$ cat src/rtl/control_unit_pipe.sv
// rtl/control_unit_pipe.sv - registered RV32IM ID-stage decoder with M-extension issue sequencer
// Optional feature macro: CU_ILLEGAL_DETECT_EN (illegal instruction detection and pulse)
module control_unit_pipe #(
  parameter int MUL_LATENCY = 1,
  parameter int DIV_LATENCY = 4,
  parameter int CNT_W       = 4
) (
  input  logic       CLK,
  input  logic       RESET,
  input  logic       instr_valid,
  input  logic [6:0] opcode,
  input  logic [2:0] funct3,
  input  logic [6:0] funct7,
  input  logic       stall_in,
  input  logic       flush_in,
  output logic [2:0] imm_sel,
  output logic [4:0] aluop,
  output logic [2:0] branch_jump,
  output logic [2:0] funct3_out,
  output logic       op1_sel,
  output logic       op2_sel,
  output logic [1:0] mem_write,
  output logic [1:0] mem_read,
  output logic [1:0] reg_write_select,
  output logic       reg_write_enable,
  output logic       ctrl_valid,
  output logic       md_stall,
  output logic       illegal_instr
);

  localparam logic [6:0] OP_R      = 7'b0110011;
  localparam logic [6:0] OP_I      = 7'b0010011;
  localparam logic [6:0] OP_LOAD   = 7'b0000011;
  localparam logic [6:0] OP_STORE  = 7'b0100011;
  localparam logic [6:0] OP_BRANCH = 7'b1100011;
  localparam logic [6:0] OP_JAL    = 7'b1101111;
  localparam logic [6:0] OP_JALR   = 7'b1100111;
  localparam logic [6:0] OP_LUI    = 7'b0110111;
  localparam logic [6:0] OP_AUIPC  = 7'b0010111;

  // Busy counts are latency minus one: the issuing cycle itself is the first EX cycle
  localparam logic [CNT_W-1:0] MUL_CNT = CNT_W'(MUL_LATENCY - 1);
  localparam logic [CNT_W-1:0] DIV_CNT = CNT_W'(DIV_LATENCY - 1);

  typedef enum logic {S_IDLE, S_BUSY} state_t;

  state_t           r_state, w_state_nxt;
  logic [CNT_W-1:0] r_cnt, w_cnt_nxt;

  logic       w_known, w_illegal, w_legal, w_accept, w_issue;
  logic       w_is_md, w_multi;
  logic [CNT_W-1:0] w_lat_m1;
  logic [2:0] w_imm, w_bj;
  logic [4:0] w_alu;
  logic       w_op1, w_op2, w_we;
  logic [1:0] w_mw, w_mr, w_wrs;

  logic [2:0] r_imm, r_bj, r_f3;
  logic [4:0] r_alu;
  logic       r_op1, r_op2, r_we, r_valid, r_illegal;
  logic [1:0] r_mw, r_mr, r_wrs;

  // Opcode-level decode into the control bundle; unknown opcodes flag w_known=0
  always_comb begin
    w_known = 1'b1;
    w_imm   = 3'd0;
    w_alu   = 5'd0;
    w_bj    = 3'd0;
    w_op1   = 1'b1;
    w_op2   = 1'b0;
    w_mw    = 2'd0;
    w_mr    = 2'd0;
    w_wrs   = 2'd0;
    w_we    = 1'b0;
    case (opcode)
      OP_R:      begin w_alu = {funct7[5], funct7[0], funct3}; w_we = 1'b1; end
      OP_I:      begin w_imm = 3'd1; w_alu = {(funct3 == 3'b101) & funct7[5], 1'b0, funct3};
                       w_op2 = 1'b1; w_we = 1'b1; end
      OP_LOAD:   begin w_imm = 3'd1; w_op2 = 1'b1; w_mr = funct3[1:0] + 2'd1;
                       w_wrs = 2'd1; w_we = 1'b1; end
      OP_STORE:  begin w_imm = 3'd2; w_op2 = 1'b1; w_mw = funct3[1:0] + 2'd1; end
      OP_BRANCH: begin w_imm = 3'd3; w_alu = 5'b01000; w_bj = 3'd1; end
      OP_JAL:    begin w_op1 = 1'b0; w_imm = 3'd5; w_op2 = 1'b1; w_bj = 3'd2;
                       w_wrs = 2'd2; w_we = 1'b1; end
      OP_JALR:   begin w_imm = 3'd1; w_op2 = 1'b1; w_bj = 3'd3; w_wrs = 2'd2; w_we = 1'b1; end
      OP_LUI:    begin w_imm = 3'd4; w_wrs = 2'd3; w_we = 1'b1; end
      OP_AUIPC:  begin w_op1 = 1'b0; w_imm = 3'd4; w_op2 = 1'b1; w_we = 1'b1; end
      default:   w_known = 1'b0;
    endcase
  end

`ifdef CU_ILLEGAL_DETECT_EN
  logic w_bad;
  // Field-level encodings that are reserved even though the opcode is known
  always_comb begin
    w_bad = 1'b0;
    case (opcode)
      OP_R: begin
        if (!(funct7 inside {7'b0000000, 7'b0100000, 7'b0000001}))
          w_bad = 1'b1;
        else if ((funct7 == 7'b0100000) && !(funct3 inside {3'b000, 3'b101}))
          w_bad = 1'b1;
      end
      OP_LOAD:   w_bad = funct3 inside {3'b011, 3'b110, 3'b111};
      OP_STORE:  w_bad = (funct3 >= 3'b011);
      OP_BRANCH: w_bad = funct3 inside {3'b010, 3'b011};
      OP_JALR:   w_bad = (funct3 != 3'b000);
      default:   w_bad = 1'b0;
    endcase
  end
  assign w_legal   = w_known & ~w_bad;
  assign w_illegal = ~w_legal;
`else
  assign w_legal   = w_known;
  assign w_illegal = 1'b0;
`endif

  assign w_accept = instr_valid & ~stall_in & ~md_stall & ~flush_in;
  assign w_issue  = w_accept & w_legal;
  assign w_is_md  = (opcode == OP_R) && (funct7 == 7'b0000001);
  assign w_lat_m1 = funct3[2] ? DIV_CNT : MUL_CNT;
  assign w_multi  = (w_lat_m1 != '0);

  // Sequencer state and busy counter; stall freezes both, reset wins over everything
  always_ff @(posedge CLK) begin
    if (RESET) begin
      r_state <= S_IDLE;
      r_cnt   <= '0;
    end else begin
      r_state <= w_state_nxt;
      r_cnt   <= w_cnt_nxt;
    end
  end

  // Next-state: enter BUSY on a multi-cycle M op, leave after the last busy cycle
  always_comb begin
    w_state_nxt = r_state;
    w_cnt_nxt   = r_cnt;
    if (!stall_in) begin
      case (r_state)
        S_IDLE: if (w_issue && w_is_md && w_multi) begin
          w_state_nxt = S_BUSY;
          w_cnt_nxt   = w_lat_m1;
        end
        S_BUSY: if (r_cnt == CNT_W'(1)) begin
          w_state_nxt = S_IDLE;
          w_cnt_nxt   = '0;
        end else begin
          w_cnt_nxt   = r_cnt - CNT_W'(1);
        end
        default: w_state_nxt = S_IDLE;
      endcase
    end
  end

  // FSM output: hold upstream while the M unit is occupied
  always_comb begin
    md_stall = (r_state == S_BUSY);
  end

  // ID/EX bundle register: issue, bubble, or hold under stall
  always_ff @(posedge CLK) begin
    if (RESET || (!stall_in && !w_issue)) begin
      r_imm     <= 3'd0;
      r_alu     <= 5'd0;
      r_bj      <= 3'd0;
      r_f3      <= 3'd0;
      r_op1     <= 1'b1;
      r_op2     <= 1'b0;
      r_mw      <= 2'd0;
      r_mr      <= 2'd0;
      r_wrs     <= 2'd0;
      r_we      <= 1'b0;
      r_valid   <= 1'b0;
      r_illegal <= ~RESET & w_accept & w_illegal;
    end else if (!stall_in) begin
      r_imm     <= w_imm;
      r_alu     <= w_alu;
      r_bj      <= w_bj;
      r_f3      <= funct3;
      r_op1     <= w_op1;
      r_op2     <= w_op2;
      r_mw      <= w_mw;
      r_mr      <= w_mr;
      r_wrs     <= w_wrs;
      r_we      <= w_we;
      r_valid   <= 1'b1;
      r_illegal <= 1'b0;
    end
  end

  assign imm_sel          = r_imm;
  assign aluop            = r_alu;
  assign branch_jump      = r_bj;
  assign funct3_out       = r_f3;
  assign op1_sel          = r_op1;
  assign op2_sel          = r_op2;
  assign mem_write        = r_mw;
  assign mem_read         = r_mr;
  assign reg_write_select = r_wrs;
  assign reg_write_enable = r_we;
  assign ctrl_valid       = r_valid;
  assign illegal_instr    = r_illegal;

endmodule
$ cat config.mk
export PLATFORM = ihp-sg13g2
export DESIGN_NAME = control_unit_pipe
export DESIGN_NICKNAME = d
export VERILOG_FILES = /design/src/rtl/control_unit_pipe.sv
export SDC_FILE = /design/constraint.sdc
export NUM_CORES = 1
export LEC_CHECK = 0
export CORE_ASPECT_RATIO = 1.2
export CORE_MARGIN = 25
export CORE_UTILIZATION = 50
export CTS_BUF_LIST = sg13g2_buf_4
export DETAILED_ROUTE_END_ITERATION = 12
export DONT_BUFFER_PORTS = 1
export PLACE_DENSITY = 0.67
export REMOVE_ABC_BUFFERS = 1
export SLEW_MARGIN = 20
export SYNTH_ARGS = -nofsm -noshare
export SYNTH_HDL_FRONTEND = slang
export SYNTH_SLANG_ARGS = --single-unit
$ cat constraint.sdc
create_clock -name CLK -period 2.82 [get_ports CLK]
set_clock_uncertainty 0.1 [all_clocks]
set_input_delay 0.564 -clock CLK [delete_from_list [all_inputs] [get_ports CLK]]
set_output_delay 0.564 -clock CLK [all_outputs]
set_load 0.005 [all_outputs]
# Word-level counts from Yosys, hierarchy flattened

Cells that the tools add are included.

Add/sub/neg operators: 2
Equality and inequality tests: 13
Muxes and demuxes: 17
Bitwise logic cells: 8
Reductions and logical operators: 16

Operators with widths:

| cell                                              | number |
|---|---|
| == test 7 x 6 -> 1 bit (second input constant)    | 3 |
| == test 7 bit (second input constant)             | 3 |
| case mux 3 bit (5 select lines)                   | 1 |
| case mux 5 bit (3 select lines)                   | 1 |
| == test 7 x 5 -> 1 bit (second input constant)    | 2 |
| case mux 2 bit (3 select lines)                   | 2 |
| OR reduction 9 bit                                | 1 |
| two-way mux 4 bit                                 | 2 |
| case mux 4 bit (2 select lines)                   | 1 |
| == test 7 x 1 -> 1 bit (second input constant)    | 1 |
| == test 7 x 2 -> 1 bit (second input constant)    | 1 |
| OR reduction 7 bit                                | 1 |
| two-way mux 1 bit                                 | 6 |
| two-way mux 2 bit                                 | 3 |
| OR reduction 2 bit                                | 3 |
| OR reduction 6 bit                                | 1 |
| bitwise AND 1 bit                                 | 5 |
| == test 4 x 1 -> 1 bit (second input constant)    | 1 |
| logical AND 1 bit                                 | 4 |
| nonzero test 4 bit                                | 1 |
| subtractor 4 x 1 -> 4 bit (second input constant) | 1 |
| == test 3 bit (second input constant)             | 1 |
| inverter 1 bit                                    | 3 |
| OR reduction 3 bit                                | 1 |
| other kinds (6)                                   | 7 |

Bits in registers: 29
Input port bits: 22
Output and inout bits: 26
Word-level logic and storage cells: 69

# Depth between registers and ports, before layout

Gate-level depths: netlist of the first run.

Word-level depth: 9
Depth in mapped cells: 5
Mapped depth without buffers: 4

# Least setup slack after synthesis of the first run

Ideal clock, no wire load.

Path kind: input to register
Start point: input opcode[3]
End point: register r_cnt[2]
Setup time: 0.119 ns
Arrival time: 1.174 ns
Data required time: 2.601 ns
Path slack: 1.427 ns
Stages on the path: 4
Path buffers: 0
Path through: nand3b_1 -> nor4_2 -> nand3_1 -> a21o_1

Longest elaborated chain between the ends: 8
Elaborated cells on any way between the ends: 17
Those cells by class: eq/ne (10); mux (1); bitwise (1); reduce/logical (5)

Ends and longest elaborated chain:

| element                                              | RTL line | text |
|---|---|---|
| start, declared                                      | 11       | `input logic [6:0] opcode,` |
| == test 7 x 6 -> 1 bit, or another cell as far along | 75, 120  |  |
| OR reduction 9 bit (no source line)                  | --       |  |
| two-way mux 1 bit                                    | 75       | `case (opcode)` |
| bitwise AND 1 bit                                    | 119      | `assign w_issue = w_accept & w_legal;` |
| logical AND 1 bit * (2 in a row)                     | 141      | `S_IDLE: if (w_issue && w_is_md && w_multi) begin` |
| inequality test 2 bit (no source line) *             | --       |  |
| AND reduction 2 bit (no source line) *               | --       |  |
| end signal, assigned                                 | 131      | `r_cnt <= w_cnt_nxt;` |
| end, declared                                        | 48       | `logic [CNT_W-1:0] r_cnt, w_cnt_nxt;` |

Mark *: on every way between the ends. The rest lies on a longest branch, timed or not.
A chain may end at the register's enable or synchronous reset.

# Worst setup path in the final report of the first run

Same ends and word-level chain as after synthesis.

==> results.txt, run 1 <==
Dividing the final minimum period by the clock period gives 54.2%. The kind of start point of the critical path is an input port. The run finished with clean final reports. Number of antenna violations at the first check in global routing: 0. Input and output buffers added on the ports amount to 0. The logs give 158 nW for the static leakage and 53.1% for the starting density of the core. Synthesis instantiated 32 different standard cells from the library. The area growth from synthesis to layout is 6.29%. The logs give 0 for the final count of pins violating max slew and 5490 um2 for the core region area.

From bottom edge to top edge, the die measures 134 um. The maximum clock frequency is 654 MHz. TritonCTS built the clock tree. The compound-cell area share of the yosys netlist works out to 11.0%. The routed design has 5.79 mm of wire. For the final routed DRC violation total, the log shows 0. For the fill cell instance count of the final layout, the log shows 304. In this run the remaining antenna-violating nets after routing total 0. sg13g2_dfrbpq_1 takes more of the synthesized area than any other cell. In the final routing, the length of wire on Metal2 measures 3.22 mm.

The worst pin sits at a relative slew slack of 80.3%. The global-route wire length before repair is 8.82 mm. Setup repair after global routing left no endpoint under its margin.

Entering global routing, the biggest net connects 48 pins. The required time of the worst setup path came out at 2800 ps. The number of max-fanout violations in the final report came out at 0. The run gives 4 as the number of detailed-routing iterations run before antenna repair. Once detailed placement completed, the half-perimeter wirelength came to 4.66 mm. The tightest min-delay check is of the flop to flop type. The DRC violation total after the first TritonRoute iteration is 77, and the count of buffers added by post-CTS timing repair for setup is 0.

The tree built by TritonCTS fans out to 28 sinks. For this run, the total global-route usage over all layers was measured as 5.09%. Across the run, the number of max-cap violations was 0. Measured along the x axis, the die boundary spans 120 um. Summing the sequential cell areas from Yosys gives 47.1% of the chip area.

With fillers left out, the area of the finished cells amounts to 3100 um2. The post-CTS clock slew at the launch and capture registers of the worst setup and hold paths was 50 ps; the inserted tap cell count was 0. Multiplexer fraction of the synthesized cell area: 0%. The root buffer cell was sg13g2_buf_4.

The via count of the first global-routing pass is 1,294. After detailed routing, the average wire length per cell comes to 28.9 um. The logs give 224 for the net total in the final layout and 48 for the number of top-level pins. In this run the worst path has a maximum fanout of 8. For this run the aggregate overflow at the end of global routing stands at 0.

Setup violations remaining at the end of the flow were counted as 0. The die covers 16,000 um2. Summing the areas of all and, or, nand and nor instances in the mapped netlist gives 34.6% of the synthesized area.

The minimum clock period after layout is 1530 ps. In the final layout, the share of cells above drive strength 1 is 9.50%. Synthesis inferred 28 register bits.

After detailed placement, the total cell area comes to 3020 um2. The clock passes through at most 2 buffers. The standard-cell row count was 21; the number of hold buffers added after cts was 0. The run gives 0 as the final hold violation count. Number of vias after detailed routing: 1,291. The logs give 1 for the number of warning messages in the yosys log and 70 um for the total length of routed Metal4 wires. The insertion delay of the later-clocked pin in the worst-skew pair is 200 ps.

The repair_antennas step left the layout with diodes totalling 0. Data arrives at the worst endpoint at 1510 ps. The xor/xnor share of the synthesized area was 0.997%. Total power for the finished layout comes to 0.728 mW. The H-tree was split into 2 levels. Adding up every negative setup slack in the final design gives 0 ps. By area the synthesized netlist is led by sg13g2_dfrbpq_1 (47%), sg13g2_nor3_1 (7.8%), sg13g2_nor4_2 (6.7%), sg13g2_nor2b_1 (3.7%), sg13g2_a21oi_1 (3.4%). Routability-driven placement finished with a final weighted congestion of 0.512.

VDD sags by at most 0.00118 V. The areal power density over the cells is 235 nW/um2. Top-area cell type share of the netlist area: 47.1%. The slew at the pin with the worst max-slew slack works out to 494 ps. The run gives 56.4% as the fraction of the core area covered by cells at the end of the flow.

In this run the mean area of a mapped cell was 16.6 um2. Summed over all nets, wire length on Metal3 after detailed routing comes to 2.50 mm. Hold is met by 218 ps.

Dominant register cell in the synthesized netlist: sg13g2_dfrbpq_1. In this run, post-CTS repair resized a total of 0 instances. The critical path capture point type was a flop. The netlist area before placement is 2910 um2, and the average via count per standard cell is 6.46.

The classification of the worst setup path is input port to flop. Clock tree synthesis inserted a total of 5 buffers. Post-synthesis cell count: 175.

After synthesis, the largest family of logic cells by area is simple AND/OR/NAND/NOR gates.
## report_power, final
group          internal (mW)  total [mW]  switching, mW
Clock                 0.0656       0.145         0.0794
Combinational         0.0153      0.0418         0.0265
Sequential             0.539       0.541        0.00209
## cells in the mapped netlist, drive strengths merged (2+ instances only)
cell and number:
a221oi 6, nand3b 3, inv 7, nor4 18
and2 5, dfrbpq 28, nor2 10, a21oi 11
buf 13, a21o 3, nor3 27, nor2b 12
nand2b 6, xnor2 2, a22oi 8, nand2 7
## per-layer routing
| layer | global-route usage [%] | part of all wire [%] | up-vias |
|---|---|---|---|
| Metal2 | 13.4 | 56 | 590 |
| Metal3 | 7.61 | 43 | 20 |
| Metal4 | 0 | 1.2 | 0 |
| Metal1 | - | - | 681 |
| Metal5 | 0 | 0 | - |
## critical path, stage by stage
cell             delay, ps
sg13g2_nand3b_1        180
sg13g2_buf_1           210
sg13g2_nor4_2          210
sg13g2_nand3_1         200
sg13g2_a21o_1          150
## flip-flops by register name, summed over array words and instances, names as in the netlist, 2 cells and up
register and count:
mem_read 2, r_cnt 4, funct3_out 3, mem_write 2
reg_write_select 2, branch_jump 2, aluop 5, imm_sel 3
## layout by cell type, fill, tap and decap left out, types with 3 or more instances in the layout
master,n
sg13g2_nor3_1,25
sg13g2_nand2_1,7
sg13g2_nor2b_1,12
sg13g2_nand3b_1,3
sg13g2_and2_1,5
sg13g2_a221oi_1,6
sg13g2_dfrbpq_1,28
sg13g2_buf_4,5
sg13g2_inv_1,7
sg13g2_nor2_1,9
sg13g2_a22oi_1,8
sg13g2_a21o_1,3
sg13g2_tiehi,28
sg13g2_buf_1,5
sg13g2_nand2b_1,4
sg13g2_a21oi_1,11
sg13g2_nor4_2,9
sg13g2_nor4_1,9
## per-stage QoR
stage,setup slack (ps),instances
floorplan,1040,190
global placement,1130,195
detailed placement,1090,195
CTS,1300,200
global route,1170,200
finish,1290,200
## cell type report
type | count | area (um2) | share of cell area (%)
Inverter | 7 | 38.1 | 1.23
Timing Repair Buffer | 5 | 36.3 | 1.17
Tie cell | 30 | 218 | 7.03
Multi-Input combinational cell | 125 | 1360 | 43.9
Sequential cell | 28 | 1370 | 44.3
Clock buffer | 5 | 72.6 | 2.34
## path summary, 6_finish.rpt
path	from	to	slack, ps	cells after the start
min	branch_jump[1]	branch_jump[1]	220	2
max	opcode[3]	r_cnt[2]	1290	5
max reg2reg	md_stall	mem_write[1]	1430	5
min reg2reg	branch_jump[1]	branch_jump[1]	220	2
## kinds of logic after synthesis
family                 after synthesis
AO/OA/AOI/OAI                       29
other                                2
flip-flops                          28
XOR/XNOR                             2
AND/OR/NAND/NOR                     94
buffers and inverters               20
No activity file was read; power rests on OpenSTA's default activity.
==> inputs of run 2 (changes only) <==
==> constraint.sdc (replaced) <==
create_clock -name CLK -period 1.5 [get_ports CLK]
set_clock_uncertainty 0.1 [all_clocks]
set_input_delay 0.3 -clock CLK [delete_from_list [all_inputs] [get_ports CLK]]
set_output_delay 0.3 -clock CLK [all_outputs]
set_load 0.005 [all_outputs]
==> results.txt, run 2 (synthesized netlist as in run 1, its figures left out) <==
The net total in the final layout was 229. In this run the tightest slew margin relative to its limit is 90.6%. The die is 120 um wide. The root buffer cell is sg13g2_buf_4. The depth of the worst hold-timing path works out to 1.

The final routed DRC violation total came out at 0. The required time of the worst setup path came out at 1460 ps. TritonCTS created 5 clock buffers.

The final layout contains routed wiring with a total length of 5.83 mm. The largest vdd supply drop was 0.00352 V; the number of H-tree levels was 2. The minimum clock period after layout was 1240 ps.

The via count of the first global-routing pass is 1,315. The final hold violation count is 0. For the maximum clock frequency, the log shows 808 MHz. The flip-flop count of the largest register, all copies and words added is 5, and the per-cell routed wire length is 28.5 um. CTS saw 28 sinks.

The post-CTS clock slew at the launch and capture registers of the worst setup and hold paths was 50 ps. In this run the worst hold path is classified as input port to flop. In this run the register-to-register setup slack is 260 ps.

The area growth from synthesis to layout is 7.54%. For the worst-skew pair, the clock arrives at the later sink with an insertion delay of 200 ps. The switching share of power is 15.1%.

The tools report the number of top-level pins as 48. STA classifies the critical path startpoint as a flop. Setup repair after global routing left no endpoint under its margin. After detailed routing, the number of vias per cell comes to 6.24.

In this run, the number of DRC markers left after iteration 0 of detailed routing was 81. Overall power of the completed layout: 1.37 mW. The cell depth of the worst flop-to-flop path was 6. STA classifies the critical path endpoint as a flop. In this run the worst path has a maximum fanout of 8. The critical path ends at reg_write_select[0]. The run gives 16,000 um2 as the full die area. The routed layout has 1,279 vias. The number of hold buffers added after CTS was 0.

The number of max-fanout violations in the final report is 0, and the maximum number of pins on one net before global-route repair is 48. In this run the vertical extent of the chip is 134 um. Across the run, the number of max-cap violations was 0. Once layout is complete, the cells apart from fillers number 205. The HPWL after detailed placement is 4.72 mm.

Setup violations remaining at the end of the flow were counted as 0. The portion of the clock cycle consumed by the worst path in the final layout works out to 82.5%. The core region area came out at 5490 um2. The logs give 1.17 mW for the internal power summed over all cells and 5 for the number of detailed-routing iterations run before antenna repair. The logs give 0 for the inserted tap cell count and 314 for the fill cell instance count of the final layout. The tools report the logic gate share of total power as 5.9%. The data arrival at the endpoint of the critical path came out at 1190 ps. The classification of the worst setup path is flop to flop. The top cell types in the final layout, fill and taps aside, are sg13g2_dfrbpq_1 (28), sg13g2_tiehi (28), sg13g2_nor3_1 (25).

The slew at the pin with the worst max-slew slack was 236 ps; the remaining global-route overflow was 0. In this run the worst setup path begins at md_stall. TritonCTS built the clock tree. The remaining antenna violation count after routing was 0; the share of layout cells above drive strength 1 was 9.27%. The critical register-to-register path endpoint was reg_write_select[0].

Sequential cells account for 73.9% of the total power. The tools report the number of antenna violations at the first check in global routing as 0. The longest clock path from root to sink contains 2 buffers. In this run, placement finished with an instance count of 200.

The count of cells resized by post-cts repair came out at 0. The starting density of the core is 53.1%, and the clock network power share is 20.2%. The logs give 9.04 mm for the global-route wire length before repair and 21 for the standard-cell row count. The run finished with clean final reports. In this run the critical register-to-register path is launched from md_stall.

The final count of pins violating max slew came out at 0. For this design the total switching power over the nets is 0.208 mW. The count of buffers added by post-CTS timing repair for setup came out at 0.

The static leakage was 155 nW. Number of I/O port buffers: 0. Aggregate global-route resource usage: 5.20%.

At the end of routability-driven placement, the weighted congestion stood at 0.516. The repair_antennas step left the layout with diodes totalling 0. Areal power density over the cells: 439 nW/um2.
-- run 2: per-layer routing --
layer   wire (um)  track usage, %  up-vias
Metal5          0               0        -
Metal2       3220            13.2      568
Metal1          -               -      696
Metal4         38               0        0
Metal3       2570            8.13       15
-- run 2: area by class of cell --
type / instances / area [um2] / area share, %
repair buffers: 10 / 72.6 / 2.32
inverters: 7 / 38.1 / 1.22
multi-input cells: 125 / 1360 / 43.4
clock buffers: 5 / 72.6 / 2.32
flip-flops and latches: 28 / 1370 / 43.8
tie cells: 30 / 218 / 6.95
-- run 2: through the flow --
step           instance area [um2]  TNS [ps]  util, %  hold WS [ps]  setup WS [ps]
4_1_cts                       3130         0     57.1          42.8            245
2_1_floorplan                 2990     -13.9        -           176          -13.9
3_5_place_dp                  3060         0     55.8           207            172
5_1_grt                       3130         0     57.1          33.5            151
6_report                      3130         0     57.1          46.4            263
3_3_place_gp                  3060         0     55.8           202            228
-- run 2: critical path, stage by stage, from the launching register on --
cell             delay (ps)
sg13g2_dfrbpq_1         240
sg13g2_nor2_1           110
sg13g2_and2_1           120
sg13g2_o21ai_1           60
sg13g2_buf_1            140
sg13g2_buf_1            180
sg13g2_nor4_2           160
-- run 2: power by group through the flow --
stage	clock [mW]	sequential, mW	combinational (mW)
after global placement	0	1.03	0.0775
after detailed placement	0	1.03	0.0790
after global routing	0.321	1.02	0.0909
after floorplan	0	1.03	0.0622
final	0.278	1.02	0.0805
after CTS	0.289	1.02	0.0792
-- run 2: worst min-delay path by stage --
stage	start	end	slack (ps)
floorplan	branch_jump[1]	branch_jump[1]	180
global placement	branch_jump[1]	branch_jump[1]	200
detailed placement	branch_jump[1]	branch_jump[1]	210
CTS	RESET	branch_jump[1]	40
global route	RESET	md_stall	30
finish	RESET	branch_jump[1]	50
==> inputs of run 3 (changes only) <==
--- a/config.mk
+++ b/config.mk
@@ -11,7 +11,7 @@
 export CTS_BUF_LIST = sg13g2_buf_4
 export DETAILED_ROUTE_END_ITERATION = 12
 export DONT_BUFFER_PORTS = 1
-export PLACE_DENSITY = 0.67
+export PLACE_DENSITY = 0.7
 export REMOVE_ABC_BUFFERS = 1
 export SLEW_MARGIN = 20
 export SYNTH_ARGS = -nofsm -noshare
==> constraint.sdc (replaced) <==
create_clock -name CLK -period 1.1 [get_ports CLK]
set_clock_uncertainty 0.1 [all_clocks]
set_input_delay 0.22 -clock CLK [delete_from_list [all_inputs] [get_ports CLK]]
set_output_delay 0.22 -clock CLK [all_outputs]
set_load 0.005 [all_outputs]
==> results.txt, run 3 (synthesized netlist as in run 1, its figures left out) <==
The run finished with clean final reports. Detailed routing inserted a total of 1,388 vias. The number of sinks driven by the clock tree was 28.

Hold timing on the final database bottoms out at a slack of 27.8 ps. The run gives 9.42 mm as the global-route wire length before repair. The cell count after placement is 209, and the portion of the clock cycle consumed by the worst path in the final layout is 96.9%.

The width of the die works out to 120 um. Port buffering added 0 buffers. Using the TritonRoute via totals, the vias-per-cell ratio works out to 6.46. The count of max-cap constraint violations was 0; the post-route non-filler standard cell count was 215.

The root buffer cell is sg13g2_buf_4. The tools report the final worst setup slack as 33.8 ps. Setup violations remaining at the end of the flow were counted as 0. The standard-cell row count is 21, and the areal power density over the cells is 577 nW/um2. During I/O placement, the number of pins put on the boundary was 48. The final hold violation count was 0; the remaining global-route overflow was 0.

At the pin with the least slew margin, the transition time is 249 ps. The logs give 1,358 for the via count of the first global-routing pass and 0 for the final count of pins violating max slew. At the placement stage, the worst setup path has a slack of -76.9 ps. The die covers 16,000 um2. For the count of buffers added by post-CTS timing repair for setup, the log shows 0.

The logs give 938 MHz for the maximum clock frequency and 5.02 mm for the detailed-placement wirelength estimate. The tools report the kind of start point of the critical path as a flop. For the number of antenna violations at the first check in global routing, the log shows 0. The logs give 0 for the number of diodes added for antenna fixing and 148 nW for the static leakage. Across the placement rows, the number of tap cells is 0. Wire segments on Metal4 add up to 237 um in the final route. Starting density of the core: 53.1%. The tools report the placement-stage cell area as 3160 um2. The run gives 59.8% as the fraction of the core area covered by cells at the end of the flow. Subtracting the final worst setup slack from the clock period gives 1070 ps. Compared with the post-synthesis result, the final layout area differs by 12.7%. The path type of the worst min-delay path is input port to flop. Final wirelength: 6.14 mm. After detailed routing, the average wire length per cell comes to 28.6 um. The library cells used most frequently in the layout, excluding fill and tap cells, are sg13g2_dfrbpq_1 (28), sg13g2_tiehi (28), sg13g2_nor3_1 (23). TritonCTS built the clock tree. The worst setup path is of the flop to flop kind. The logs give 3280 um2 for the cell area after layout and 5 for the TritonCTS buffer count.

The chip height was 134 um; the core region area was 5490 um2. Of all nets on the critical path, the largest fanout is 5. The clock reaches the later pin of the worst-skew pair after 200 ps. The logs give 1090 ps for the required time of the worst setup path and 48 for the maximum number of pins on one net before global-route repair. The multi-input combinational cells in the finished layout cover a total of 1390 um2. Metal3 routed wirelength: 2.31 mm. The clock passes through at most 2 buffers.

Cells with a size suffix above 1 make up 14.4% of the layout. The sequential cells in the finished layout cover a total of 1370 um2. Post-CTS clock slew at the launch and capture registers of the worst setup and hold paths: 50 ps.

For the overall power of the completed layout, the log shows 1.89 mW. After detailed routing, the number of remaining DRC violations is 0. The register with the most flip-flops in the layout has 5 of them. The run gives 3.58 mm as the Metal2 wire length.

The tools report the number of max-fanout violations in the final report as 0. In this run the remaining antenna-violating nets after routing total 0. The number of detailed-routing iterations run before antenna repair is 4. Setup repair after global routing could not meet its margin everywhere. The first routing iteration left 129 violations. For the net total in the final layout, the log shows 239. The aggregate negative setup slack is 0 ps. The fill cell instance count of the final layout came out at 301.

The largest vdd supply drop was 0.00713 V. The run gives 90.1% as the tightest slew margin relative to the limit. For the number of H-tree levels, the log shows 2. STA classifies the critical path endpoint as a flop. STA puts the critical path data arrival time at 1050 ps. Across every metal layer, demand over resource in global routing totals 5.42%.

The global placer's final weighted congestion was 0.515.
-- run 3: changes by cell type in the layout (fill, tap and decap cells not counted), sizes merged --
| cell | change |
|---|---|
| buf | +9 |
| dlygate4sd3 | +1 |
-- run 3: cell type report --
class | count | area share [%]
Multi-Input combinational cell | 125 | 42.3
Sequential cell | 28 | 41.8
Tie cell | 30 | 6.63
Timing Repair Buffer | 20 | 5.86
Clock buffer | 5 | 2.21
Inverter | 7 | 1.16
-- run 3: where the power goes --
| group | switching [mW] | internal, mW |
|---|---|---|
| Combinational | 0.0739 | 0.0545 |
| Sequential | 0.00546 | 1.38 |
| Clock | 0.210 | 0.168 |
| Total | 0.290 | 1.60 |
-- run 3: routing by layer --
layer | track usage, % | part of all wire [%] | vias to the layer above
Metal1 | - | - | 714
Metal5 | 0 | 0.21 | -
Metal2 | 15.1 | 58 | 624
Metal3 | 7.45 | 38 | 48
Metal4 | 0 | 3.9 | 2
-- run 3: worst paths after layout --
check	start	slack [ps]	cells after the start	endpoint
worst max-delay path	md_stall	30	5	r_cnt[3]
worst min-delay path	RESET	30	2	r_cnt[0]
worst max register to register	md_stall	30	5	r_cnt[3]
worst min register to register	branch_jump[1]	220	2	branch_jump[1]
-- run 3: critical path, stage by stage (launching register included) --
cell	delay, ps
sg13g2_dfrbpq_1	210
sg13g2_buf_1	120
sg13g2_nand2b_1	180
sg13g2_nor3_1	140
sg13g2_a221oi_1	100
sg13g2_and3_1	110
-- run 3: timing repair --
action / CTS / global route
endpoints found under the setup margin: 0 / 13
hold endpoints to repair: 3 / 0
resized for setup: 0 / 5
hold buffers: 1 / 0
